$ cat config.mk
export PLATFORM = asap7
export DESIGN_NAME = runahead_instruction_queue
export DESIGN_NICKNAME = d
export VERILOG_FILES = /design/src/rtl/runahead_instruction_queue.sv
export SDC_FILE = /design/constraint.sdc
export NUM_CORES = 1
export LEC_CHECK = 0
export BUFFER_PORTS_ARGS = -buffer_cell BUFx3_ASAP7_75t_R
export CAP_MARGIN = 30
export CORE_AREA = 1 1 22.8 14.4
export CORNER = BC
export DETAILED_ROUTE_END_ITERATION = 8
export DIE_AREA = 0 0 23.8 15.4
export PLACE_DENSITY = 0.55
export RECOVER_POWER = 25
export SETUP_SLACK_MARGIN = 10.0
export SLEW_MARGIN = 10
export SYNTH_ARGS = -nofsm -noshare
export SYNTH_HDL_FRONTEND = slang
export SYNTH_SLANG_ARGS = --single-unit
$ cat constraint.sdc
# times in ps, capacitances in fF
create_clock -name clk -period 651 [get_ports clk]
set_input_delay 0 -clock clk [delete_from_list [all_inputs] [get_ports clk]]
set_output_delay 0 -clock clk [all_outputs]
set_load 10 [all_outputs]
$ cat src/rtl/runahead_instruction_queue.sv
`default_nettype none
// ============================================================================
// Module      : runahead_instruction_queue
// Description : Captures runahead-tagged instructions during a long-latency
//               event, then replays them in order into the fetch/runahead mux.
// Revision    : 1.0 - initial release
// ============================================================================
module runahead_instruction_queue #(
    parameter int DEPTH   = 8,
    parameter int INSTR_W = 16,
    parameter int CNT_W   = $clog2(DEPTH) + 1
) (
    input  logic               clk,
    input  logic               async_rst_n,
    input  logic               flush,
    input  logic               runahead_enter,
    input  logic               runahead_release,
    input  logic               capture_valid,
    input  logic [INSTR_W-1:0] capture_instruction,
    output logic               capture_ready,
    input  logic               pipeline_ready,
    output logic               runahead_valid,
    output logic [INSTR_W-1:0] runahead_instruction,
    output logic               runahead_active,
    output logic [CNT_W-1:0]   occupancy,
    output logic               overflow_drop
);

    localparam int               PTR_W    = (DEPTH > 1) ? $clog2(DEPTH) : 1;
    localparam logic [CNT_W-1:0] FULL_CNT = CNT_W'(DEPTH);
    localparam logic [CNT_W-1:0] ONE_CNT  = CNT_W'(1);
    localparam logic [PTR_W-1:0] ONE_PTR  = PTR_W'(1);

    typedef enum logic [1:0] {
        ST_IDLE  = 2'd0,
        ST_FILL  = 2'd1,
        ST_DRAIN = 2'd2
    } state_t;

    state_t             state_q, state_d;
    logic [PTR_W-1:0]   wr_ptr_q, wr_ptr_d;
    logic [PTR_W-1:0]   rd_ptr_q, rd_ptr_d;
    logic [CNT_W-1:0]   occ_q, occ_d;
    logic [INSTR_W-1:0] mem_q [DEPTH];

    logic is_full;
    logic is_empty;
    logic push;
    logic pop;

    // Head data is gated by valid so the unreset array never leaks X.
    always_comb begin
        is_full              = (occ_q == FULL_CNT);
        is_empty             = (occ_q == '0);
        capture_ready        = (state_q == ST_FILL) && !is_full;
        runahead_valid       = (state_q == ST_DRAIN) && !is_empty;
        runahead_instruction = runahead_valid ? mem_q[rd_ptr_q] : '0;
        runahead_active      = (state_q != ST_IDLE);
        occupancy            = occ_q;
        overflow_drop        = (state_q == ST_FILL) && is_full && capture_valid && !flush;
        push                 = capture_ready && capture_valid && !flush;
        pop                  = runahead_valid && pipeline_ready && !flush;
    end

    always_comb begin
        state_d  = state_q;
        wr_ptr_d = wr_ptr_q;
        rd_ptr_d = rd_ptr_q;
        occ_d    = occ_q;
        if (flush) begin
            state_d  = ST_IDLE;
            wr_ptr_d = '0;
            rd_ptr_d = '0;
            occ_d    = '0;
        end else begin
            if (push) begin
                wr_ptr_d = wr_ptr_q + ONE_PTR;
                occ_d    = occ_q + ONE_CNT;
            end
            if (pop) begin
                rd_ptr_d = rd_ptr_q + ONE_PTR;
                occ_d    = occ_q - ONE_CNT;
            end
            case (state_q)
                ST_IDLE: begin
                    if (runahead_enter) begin
                        state_d = ST_FILL;
                    end
                end
                ST_FILL: begin
                    // A push coincident with release still counts toward replay.
                    if (runahead_release) begin
                        state_d = (occ_d == '0) ? ST_IDLE : ST_DRAIN;
                    end
                end
                ST_DRAIN: begin
                    if (pop && (occ_q == ONE_CNT)) begin
                        state_d = ST_IDLE;
                    end
                end
                default: begin
                    state_d = ST_IDLE;
                end
            endcase
        end
    end

    always_ff @(posedge clk or negedge async_rst_n) begin
        if (!async_rst_n) begin
            state_q  <= ST_IDLE;
            wr_ptr_q <= '0;
            rd_ptr_q <= '0;
            occ_q    <= '0;
        end else begin
            state_q  <= state_d;
            wr_ptr_q <= wr_ptr_d;
            rd_ptr_q <= rd_ptr_d;
            occ_q    <= occ_d;
        end
    end

    always_ff @(posedge clk) begin
        if (push) begin
            mem_q[wr_ptr_q] <= capture_instruction;
        end
    end

endmodule
`default_nettype wire

* Yosys cells after proc, flatten, opt, wreduce, memory -nomap -nowiden *
Memory sizes are Yosys's and may differ from the RTL's.
Cells that the tools add are included.
W data, S select, Z words.

word-level totals
  memory bits (read-only) = 0
  RAM bits = 128
  latch bits = 0
  register bits = 12
  memories = 1
  logic and storage cells = 53

memories
  name   words  width  rd ports  clocked after memory_dff  wr ports  line  text
  mem_q  8      16     1         0                         1         44    logic [INSTR_W-1:0] mem_q [DEPTH];

cells by class
  $mul = 0
  shift-type cells = 0
  $add $sub $neg = 4
  order comparisons = 0
  divide/modulo/power cells = 0
  multiplexer cells = 17
  bitwise operators = 0
  equal/unequal tests = 7
  reduce and logical (&&, ||, !) cells = 20

operator list
  kind                   number
  $mux W16               1
  $mux W4                4
  $mux W3                4
  $logic_and A1 B1 Y1    10
  $mux W2                5
  $logic_not A4 Y1       2
  $add A3 B1 Y3 const B  2
  $ne A3 B3 Y1 const B   2
  $pmux W2 S3            1
  $reduce_bool A2 Y1     3
  $add A4 B1 Y4 const B  1
  $eq A4 B1 Y1 const B   1
  $eq A4 B4 Y1 const B   1
  $sub A4 B1 Y4 const B  1
  $logic_not A1 Y1       3
  $ne A3 B2 Y1 const B   1
  $reduce_and A3 Y1      1
  $eq A2 B1 Y1 const B   1
  $eq A2 B2 Y1 const B   1
  $logic_not A2 Y1       1
  $mux W1                2

* Logic depth before layout (Yosys ltp) *
Gate-level depths: netlist (run 1).

  depth in word-level cells = 13
  gate-level depth with buffers = 9
  gate-level depth less buffers = 5

* Worst setup path after synthesis (run 1) *
No wires, ideal clock.

  path kind = register -> register
  start = reg occ_q[3] (netlist: occupancy[3])
  end = mem mem_q[1][11]
  stages on the path, launching flop included = 9
  clock period less this slack = 228.8 ps
  data arrival time = 213.7 ps
  slack = 422.2 ps
  buffers on the path = 3
  library setup time = 15.0 ps
  data required time = 636.0 ps
  path through = DFFASRHQNx1 > INVx2 > AND4x1 > BUFx2 > OR5x1 > BUFx6f > BUFx6f > NAND2x1 > OA21x2

between the ends
  longest elaborated chain between the ends = 7

RTL lines
  what                              line  text
  start: declaration                43    logic [CNT_W-1:0] occ_q, occ_d;
  start signal: assignment          113   occ_q <= '0;
  start signal: assignment          118   occ_q <= occ_d;
  $eq A4 B4 Y1                      53    is_full = (occ_q == FULL_CNT);
  $logic_not A1 Y1                  55    capture_ready = (state_q == ST_FILL) && !is_full;
  $logic_and A1 B1 Y1               55
  $logic_and A1 B1 Y1 (2 in a row)  61    push = capture_ready && capture_valid && !flush;
  $mux W1                           123   if (push) begin
  $mux W1 (not written as such)     124   mem_q[wr_ptr_q] <= capture_instruction;
  end: declaration                  44

No other way between the ends.

* Final worst setup path (run 1) *
  start = reg rd_ptr_q[1]
  end = out runahead_instruction[4]

between the ends
  longest elaborated chain between the ends = 2

RTL lines
  what                      line  text
  start: declaration        42    logic [PTR_W-1:0] rd_ptr_q, rd_ptr_d;
  start signal: assignment  117   rd_ptr_q <= rd_ptr_d;
  $mem_v2 Z8 W16            -
  $mux W16                  57    runahead_instruction = runahead_valid ? mem_q[rd_ptr_q] : '0;
  end: declaration          23    output logic [INSTR_W-1:0] runahead_instruction,

No other way between the ends.

==> results of run 1 <==
-- worst paths after layout --
| check | startpoint | end | depth (start not counted) |
|---|---|---|---|
| min in group asynchronous | async_rst_n | rd_ptr_q[2] | 7 |
| setup reg to reg | occupancy[1] | mem_q[1][6] | 6 |
| hold reg to reg | mem_q[6][6] | mem_q[6][6] | 2 |
| max in group asynchronous | async_rst_n | state_q[1] | 8 |
| setup / recovery | rd_ptr_q[1] | runahead_instruction[4] | 6 |
| hold / removal | capture_instruction[7] | mem_q[3][7] | 5 |
-- cell families (layout without fill, tap and decap cells) --
kind of cell / after synthesis / after routing / synth area share (%)
other: 1 / 12 / 0.0430
XOR/XNOR: 2 / 2 / 0.315
buffers and inverters: 145 / 271 / 10.1
AO/OA/AOI/OAI: 219 / 219 / 23.3
AND/OR/NAND/NOR: 286 / 286 / 25.0
flip-flops: 140 / 140 / 41.2
-- cells in the final DEF, fill, tap and decap left out, types with 4 or more instances in the layout --
master and count:
NAND2x1 197, OA21x2 135, DFFHQNx1 128, BUFx2 110, INVx1 81, OA211x2 68, BUFx3 42, OR3x1 35
AND3x1 25, BUFx16f 16, DFFASRHQNx1 12, TIEHIx1 12, OR5x1 9, BUFx12 7, AND2x2 6, AO21x1 6
AND4x1 5, NOR2x1 4, OR4x1 4, INVx3 4, BUFx6f 4
-- registers in the layout, summed over array words and instances, names as in the netlist --
register / cells
rd_ptr_q: 3
mem_q: 128
wr_ptr_q: 3
occupancy: 4
state_q: 2
-- power by group --
group	switching (mW)	internal, mW	leakage [nW]	total, mW
Combinational	0.0420	0.0787	58.1	0.121
Sequential	0.0220	0.349	18.3	0.371
Clock	0.148	0.293	6.83	0.441
-- metal layers --
metal / track usage, % / part of all wire, %
M5: 1.67 / 2.4
M3: 12.3 / 43
M7: 0 / 0
M4: 2.09 / 5.8
M2: 19.5 / 49
M6: 0 / 0
-- per-stage QoR --
step	total power, mW	hold slack [ps]	area (um2)	worst slack [ps]
5_1_grt	0.955	1.96	119	312
3_3_place_gp	0.484	4.24	103	336
3_5_place_dp	0.484	3.76	105	367
4_1_cts	0.937	0.341	119	326
2_1_floorplan	0.470	-16.9	102	422
6_report	0.933	1.69	119	321
-- what timing repair did --
| item | 4_1_cts | 5_1_grt |
|---|---|---|
| hold endpoints to repair | 152 | 0 |
| hold buffers | 96 | 0 |
| gates resized for setup | 0 | 0 |
| endpoints found under the setup margin | 0 | 0 |
-- worst reg2reg max path, stage by stage (launching register included) --
cell,delay [ps]
DFFASRHQNx1,75
AND4x1,47
OR5x1,83
BUFx12f,34
NAND2x1,22
OA21x2,16
BUFx2,12
-- area by class of cell --
cell class | instances | area, um2 | area share (%)
multi-input combinational | 507 | 49.5 | 41.6
sequential | 140 | 41.9 | 35.2
timing repair buffer | 158 | 13.5 | 11.3
clock buffer | 27 | 6.77 | 5.69
inverter | 82 | 3.65 | 3.07
tap | 98 | 2.86 | 2.40
tie | 12 | 0.525 | 0.441
clock inverter | 4 | 0.292 | 0.245
==> results by group, run 1 <==
Status
  • Status: finished clean

Route
  • Routed vias: approximately 7200
  • Detail Route M3 WL: 921 um
  • Initial DRC Count: 135
  • DRC: 0
  • WL M2: 1040 um
  • Post-DRT Antenna Nets: 0
  • WL final: 2140 um
  • DR vias/cell: 7.00
  • Routed len/inst: ~2.1 um
  • M4 WL post-DR: 125 um
  • Initial DRT Pass Iterations: 3

GRT
  • Global Route Usage Sum: roughly 7.2%
  • First-pass GRT wire length: 3360 um
  • Largest net degree at the start of global routing: 50
  • Overflow after GRT: 0
  • Vias in the first global route: 6198

Clocking
  • Root Driver: BUFx8
  • Post-CTS Setup Bufs: 0
  • # clock sinks: 140
  • CTS tree: built
  • CTS H-tree lvls: 4
  • Worst-case clock buffer depth: 2
  • Clock transition at path regs: between 9 and 10 ps
  • Clock latency on the worst-skew pair: around 59 ps
  • TritonCTS Buffers: 17

Critical path
  • Crit path required time: 651 ps
  • CP Max Fanout: 48
  • Critical Path Slowest Stage Cell: DFFASRHQNx1
  • Kind of critical path: flip-flop to output port
  • Critical Path Most Common Cell: BUFx3
  • R2R Setup Slk: between 300 and 400 ps
  • Crit-path max cell delay: 92 ps
  • Bufs and invs on worst path: 2
  • Crit path cell chain: BUFx3, NAND2x1, OA211x2, OR3x1, AND3x1, BUFx3
  • Worst path arrival time: 330 ps
  • Crit start category: flip-flop
  • CP top delay family: flip-flops
  • Crit end category: output port

Power and ir drop
  • Peak supply drop: 2.71 mV
  • P per Cell Area: 7840 mW/mm2
  • Leak Pwr: 83.2 nW

Place
  • GP Congestion: 0.545
  • DP HPWL: 1340 um
  • Buffers on Ports: 46
  • DP Cell Count: 901

Synth
  • Most instantiated cells after synthesis: NAND2x1, OA21x2, DFFHQNx1
  • #FFs+latches synth: 140
  • Ys async rst share: 8.57%
  • Mean Syn Cell Area: 0.128 um2
  • Synth top area cells: DFFHQNx1, NAND2x1, OA21x2
  • Number of synthesis warnings: 1
  • Mapped Cells: 793
  • Most common cell in the netlist: NAND2x1
  • Post-synth top area share: 36.7%
  • Post-synth cell types: 31
  • Post-synth top area cell: DFFHQNx1
  • Mapped Area: ~100 um2
  • Main synth FF type: DFFHQNx1
  • Sequential share of the synthesized area: 41.2%

Die
  • Area of the die: 367 um2
  • Core area: 288 um2
  • Initial Utilization: approximately a third
  • Core Rows: between 40 and 50
  • I/O pin total: 47
  • Die Wd: 23.8 um
  • Die height: 15.4 um

STA
  • Final setup viols: 0
  • Post-route clock period utilization: 50.6%
  • Final min period: 330 ps
  • Final Hold Viols: 0
  • Clock skew: between 4 and 5 ps
  • Fmax: 3030 MHz
  • Total negative slack: 0 ps
  • Relative slew margins: between 50 and 60%
  • Slew at the pin with the worst max-slew slack: 156 ps
  • RSZ-0062 raised after global routing: no
  • Final Max Slew Viols: 0

Final layout
  • Post-layout util: between 40% and 50%
  • FILL cells: 1450
  • Share of cells above drive strength 1: between 40 and 50%
  • P&R area growth vs syn: 16.9%
  • # diodes: 0
  • Fin cells: 1028
  • Nets: 941

Job
  • MaxCap Viol Count: 0

Min path
  • Hold Crit Class: primary input to flip-flop
Note: power is estimated with default switching activity, not from simulation.
==> run 2, diff against run 1 <==
==> constraint.sdc (replaced) <==
# times in ps, capacitances in fF
create_clock -name clk -period 340 [get_ports clk]
set_input_delay 0 -clock clk [delete_from_list [all_inputs] [get_ports clk]]
set_output_delay 0 -clock clk [all_outputs]
set_load 10 [all_outputs]
==> results by group, run 2 (synthesis results as in run 1) <==
Final layout
  • Largest register by flop count: mem_q
  • Nets: 939
  • Multi-input gate area: 49.5 um2
  • P&R area growth vs syn: 15.5%
  • Share of cells above drive strength 1: a little over two fifths
  • Max FFs per register: about 130
  • Post-layout util: 40.8%
  • Design area: 117 um2
  • Commonest non-fill, non-tap cells in the layout: NAND2x1, OA21x2, DFFHQNx1
  • Most common cell after layout, fill and taps aside: NAND2x1
  • FILL cells: roughly 1500
  • # diodes: 0
  • Fin cells: between 1000 and 1500
  • Sequential cell area: 41.9 um2

Route
  • Detail Route M3 WL: 934 um
  • Routed len/inst: 2.18 um
  • WL final: 2230 um
  • Initial DRC Count: 98
  • DRC: 0
  • M4 WL post-DR: around 180 um
  • Routed vias: 7318
  • DR vias/cell: just over 7
  • WL M2: 1080 um
  • Initial DRT Pass Iterations: 4
  • Post-DRT Antenna Nets: 0

STA
  • Total negative slack: 0 ps
  • RSZ-0062 raised after global routing: no
  • Relative slew margins: around half
  • Fmax: 3290 MHz
  • Final Max Slew Viols: 0
  • Clock skew: 4.94 ps
  • Final Hold Viols: 0
  • Final min period: 304 ps
  • Final setup viols: 0
  • Slew at the pin with the worst max-slew slack: 154 ps
  • Post-route clock period utilization: roughly 89%

Critical path
  • Bufs and invs on worst path: 2
  • Worst path arrival time: 304 ps
  • Kind of critical path: flip-flop to output port
  • Crit path required time: between 300 and 400 ps
  • RR Startpoint: state_q[1]
  • Crit path cell chain: INVx1, OR3x1, AND3x1, BUFx3
  • Crit start category: flip-flop
  • Crit end category: output port
  • R2R Setup Slk: 66 ps
  • CP Max Fanout: 18
  • Critical Path Slowest Stage Cell: DFFASRHQNx1
  • CP top delay family: buffers and inverters
  • R2r endpoint: mem_q[2][10]
  • Crit-path max cell delay: 92 ps
  • Reg2reg path depth: 7

Min path
  • Hold EP: mem_q[5][3]
  • Worst hold stages: 5
  • Hold Crit Class: primary input to flip-flop
  • Min-delay src: capture_instruction[3]

Place
  • Buffers on Ports: 46
  • DP Cell Count: approximately 900
  • DP HPWL: 1430 um
  • DP Area: 104 um2
  • GP Congestion: 0.574

GRT
  • First-pass GRT wire length: between 3000 and 4000 um
  • Largest net degree at the start of global routing: 53
  • Overflow after GRT: 0
  • Global Route Usage Sum: 7.44%
  • Vias in the first global route: 6245

Clocking
  • TritonCTS Buffers: 17
  • CTS tree: built
  • Clock transition at path regs: 10 ps
  • CTS H-tree lvls: 4
  • Clock latency on the worst-skew pair: 59 ps
  • Worst-case clock buffer depth: 2
  • # clock sinks: 140
  • Root Driver: BUFx8
  • Post-CTS Setup Bufs: 0

Power and ir drop
  • Total Power: 1.77 mW
  • Leak Pwr: between 70 and 80 nW
  • P per Cell Area: 15000 mW/mm2
  • Peak supply drop: between 5 and 6 mV

Die
  • I/O pin total: 47
  • Die height: 15.4 um
  • Core Rows: 49
  • Core area: 288 um2
  • Area of the die: 367 um2
  • Initial Utilization: 35.3%
  • Die Wd: 23.8 um

Status
  • Status: finished clean

Job
  • MaxCap Viol Count: 0
run 2: changes by cell type in the layout (fill, tap and decap cells not counted):
cell | before | now
BUFx2 | 110 | 106
BUFx12f | 3 | 0
BUFx3 | 42 | 51
INVx6 | 0 | 1
INVx5 | 1 | 2
BUFx6f | 4 | 1
BUFx12 | 7 | 2
INVx3 | 4 | 7
run 2: cell type report:
type / count / share of cell area (%)
Tap cell: 98 / 2.43
Clock inverter: 9 / 0.621
Tie cell: 12 / 0.447
Timing Repair Buffer: 156 / 10.4
Clock buffer: 23 / 5.24
Sequential cell: 140 / 35.7
Inverter: 82 / 3.10
Multi-Input combinational cell: 507 / 42.1
run 2: through the flow:
step	setup WS [ps]	hold WS [ps]
CTS	34.1	0.0831
finish	36.4	1.51
global placement	86.2	4.03
global route	22.6	0.956
detailed placement	86.1	4.24
floorplan	111	-16.9
run 2: worst register-to-register path, stage delays in order, from the launching register on:
cell         delay [ps]
DFFASRHQNx1          65
INVx5                11
OR4x1                46
OR5x1                40
BUFx3                33
NAND2x1              38
OA21x2               18
BUFx2                13
run 2: how the worst max path moves through the flow:
stage	from	end	slack, ps	cells after the start
after CTS	rd_ptr_q[2]	runahead_instruction[13]	34	4
after global placement	state_q[1]	mem_q[6][10]	86	6
final	rd_ptr_q[2]	runahead_instruction[1]	36	4
after detailed placement	state_q[1]	mem_q[6][10]	86	6
after global routing	rd_ptr_q[2]	runahead_instruction[1]	23	4
after floorplan	occupancy[3]	mem_q[1][11]	111	8
run 2: what timing repair did:
item	in CTS	in global routing
hold endpoints to repair	152	0
resized for setup	0	0
hold buffers	94	0
run 2: report_power, final:
group	switching [mW]	internal (mW)
Clock	0.299	0.523
Sequential	0.0424	0.669
Combinational	0.0844	0.149
run 2: routing by layer:
layer	track usage, %	vias to the layer above	part of all wire [%]
M7	0	-	0
M6	0	0	0
M5	1.71	0	2.1
M4	2.11	60	7.9
M3	12.5	359	42
M2	20.4	4020	48
M1	-	2879	-
==> run 3, diff against run 2 <==
--- a/config.mk
+++ b/config.mk
@@ -11,7 +11,7 @@
 export CORNER = BC
 export DETAILED_ROUTE_END_ITERATION = 8
 export DIE_AREA = 0 0 23.8 15.4
-export PLACE_DENSITY = 0.55
+export PLACE_DENSITY = 0.57
 export RECOVER_POWER = 25
 export SETUP_SLACK_MARGIN = 10.0
 export SLEW_MARGIN = 10
==> results by group, run 3 (synthesis results as in run 1) <==
Status
  • Status: finished clean

Power and ir drop
  • Share of power burned in combinational logic: 12.8%
  • P per Cell Area: 15000 mW/mm2
  • Peak supply drop: 6.57 mV
  • Sequential power share: 40.6%
  • Total Power: 1.75 mW
  • Leak Pwr: 80.0 nW
  • Clk pwr share: 46.6%
  • Switching pwr: 0.389 mW
  • Internal: around 1.4 mW
  • Switching Share: 22.2%

STA
  • Fmax: 3410 MHz
  • Final Hold Viols: 0
  • Relative slew margins: 63.1%
  • Final worst slack: 46.7 ps
  • Post-route clock period utilization: 86.3%
  • Slew at the pin with the worst max-slew slack: around 120 ps
  • Total negative slack: 0 ps
  • Final min period: about 290 ps
  • Final Max Slew Viols: 0
  • Clock skew: approximately 4.8 ps
  • Final setup viols: 0
  • RSZ-0062 raised after global routing: no

Route
  • Initial DRC Count: ~160
  • Initial DRT Pass Iterations: 3
  • WL final: 2100 um
  • Routed len/inst: 2.06 um
  • DR vias/cell: 6.99
  • Routed vias: 7153
  • Post-DRT Antenna Nets: 0
  • DRC: 0

Critical path
  • Kind of critical path: flip-flop to output port
  • Worst path arrival time: 293 ps
  • Crit start category: flip-flop
  • R2R Setup Slk: about 75 ps
  • CP top delay family: simple AND/OR/NAND/NOR gates
  • CP Max Fanout: 17
  • Critical Path Most Common Cell: AND3x1
  • Crit path cell chain: AND4x1, INVx1, AND3x1, AND3x1, BUFx3
  • Crit-path max cell delay: 73 ps
  • Critical Path Slowest Stage Cell: DFFASRHQNx1
  • Crit path required time: 340 ps
  • Bufs and invs on worst path: 2
  • Crit end category: output port

GRT
  • Overflow after GRT: 0
  • GR M4 Demand/Resource: under 10%
  • GR Util M2: a little under a fifth
  • Grt M3 use: 12.0%
  • Busiest grt layer: M2
  • Largest net degree at the start of global routing: 45
  • Global Route Usage Sum: 7.10%
  • Vias in the first global route: 6257
  • First-pass GRT wire length: 3280 um

Final layout
  • # diodes: 0
  • Most common cell after layout, fill and taps aside: NAND2x1
  • Multi-input gate area: between 40 and 50 um2
  • Max FFs per register: 128
  • Post-layout util: 40.8%
  • Nets: between 900 and 1000
  • Commonest non-fill, non-tap cells in the layout: NAND2x1, OA21x2, DFFHQNx1
  • Sequential cell area: 41.9 um2
  • Fin cells: 1023
  • Share of cells above drive strength 1: 43.0%
  • Largest register by flop count: mem_q
  • P&R area growth vs syn: 15.4%
  • FILL cells: 1473

Min path
  • Hold Crit Class: primary input to flip-flop

Clocking
  • Clock latency on the worst-skew pair: just under 60 ps
  • # clock sinks: 140
  • Worst-case clock buffer depth: 2
  • Root Driver: BUFx8
  • Post_cts resized: 0
  • Cts hold-fix bufs: 90
  • CTS tree: built
  • Post-CTS Setup Bufs: 0
  • TritonCTS Buffers: 17
  • Clock transition at path regs: between 9 and 10 ps
  • CTS H-tree lvls: 4

Die
  • Core Rows: 49
  • Die Wd: 23.8 um
  • Initial Utilization: 35.3%
  • Die height: 15.4 um
  • Core area: between 200 and 300 um2
  • I/O pin total: 47
  • Area of the die: ~370 um2

Place
  • DP HPWL: approximately 1300 um
  • Worst slack at placement: just under 90 ps
  • Buffers on Ports: 46
  • GP Congestion: 0.551
  • DP Cell Count: 905

Job
  • MaxCap Viol Count: 0
run 3: changes by cell type in the layout (fill, tap and decap cells not counted), sizes merged:
cell  before  now
BUF      179  184
INV       91   82
run 3: worst reg2reg max path, delay by kind of cell, from the launching register on:
kind	cells	stage delay [ps]
compound gates	1	18
buf+inv	3	61
simple gates	3	114
flops	1	65
run 3: power groups by stage:
stage | clock network [mW] | registers [mW] | logic, mW
6_report | 0.818 | 0.712 | 0.225
5_1_grt | 0.850 | 0.714 | 0.236
4_1_cts | 0.827 | 0.713 | 0.225
3_5_place_dp | 0 | 0.727 | 0.199
3_3_place_gp | 0 | 0.728 | 0.198
2_1_floorplan | 0 | 0.723 | 0.176
run 3: layer usage:
| layer | up-vias | wire (um) |
|---|---|---|
| M2 | 3938 | 1020 |
| M6 | 0 | 0 |
| M3 | 275 | 899 |
| M1 | 2876 | - |
| M4 | 64 | 130 |
| M7 | - | 0 |
| M5 | 0 | 57 |
run 3: area by class of cell:
cell class              count  share of cell area (%)
multi-input cells         507                    42.1
flip-flops and latches    140                    35.7
repair buffers            157                    10.4
clock buffers              27                    5.74
inverters                  82                    3.11
well taps                  98                    2.43
tie cells                  12                   0.447
run 3: final timing paths:
check / cells past startpoint / from / end
min in group asynchronous: 7 / async_rst_n / occupancy[0]
min: 5 / capture_instruction[5] / mem_q[4][5]
max in group asynchronous: 8 / async_rst_n / occupancy[3]
max: 5 / occupancy[0] / runahead_instruction[11]
min reg2reg: 2 / mem_q[7][14] / mem_q[7][14]
max reg2reg: 7 / state_q[1] / mem_q[6][11]
run 3: metrics by stage:
stage	instance area, um2	hold WS [ps]
after floorplan	102	-16.9
after global placement	104	4.33
after detailed placement	104	4.12
after CTS	117	0.558
after global routing	117	1.33
final	117	2.35
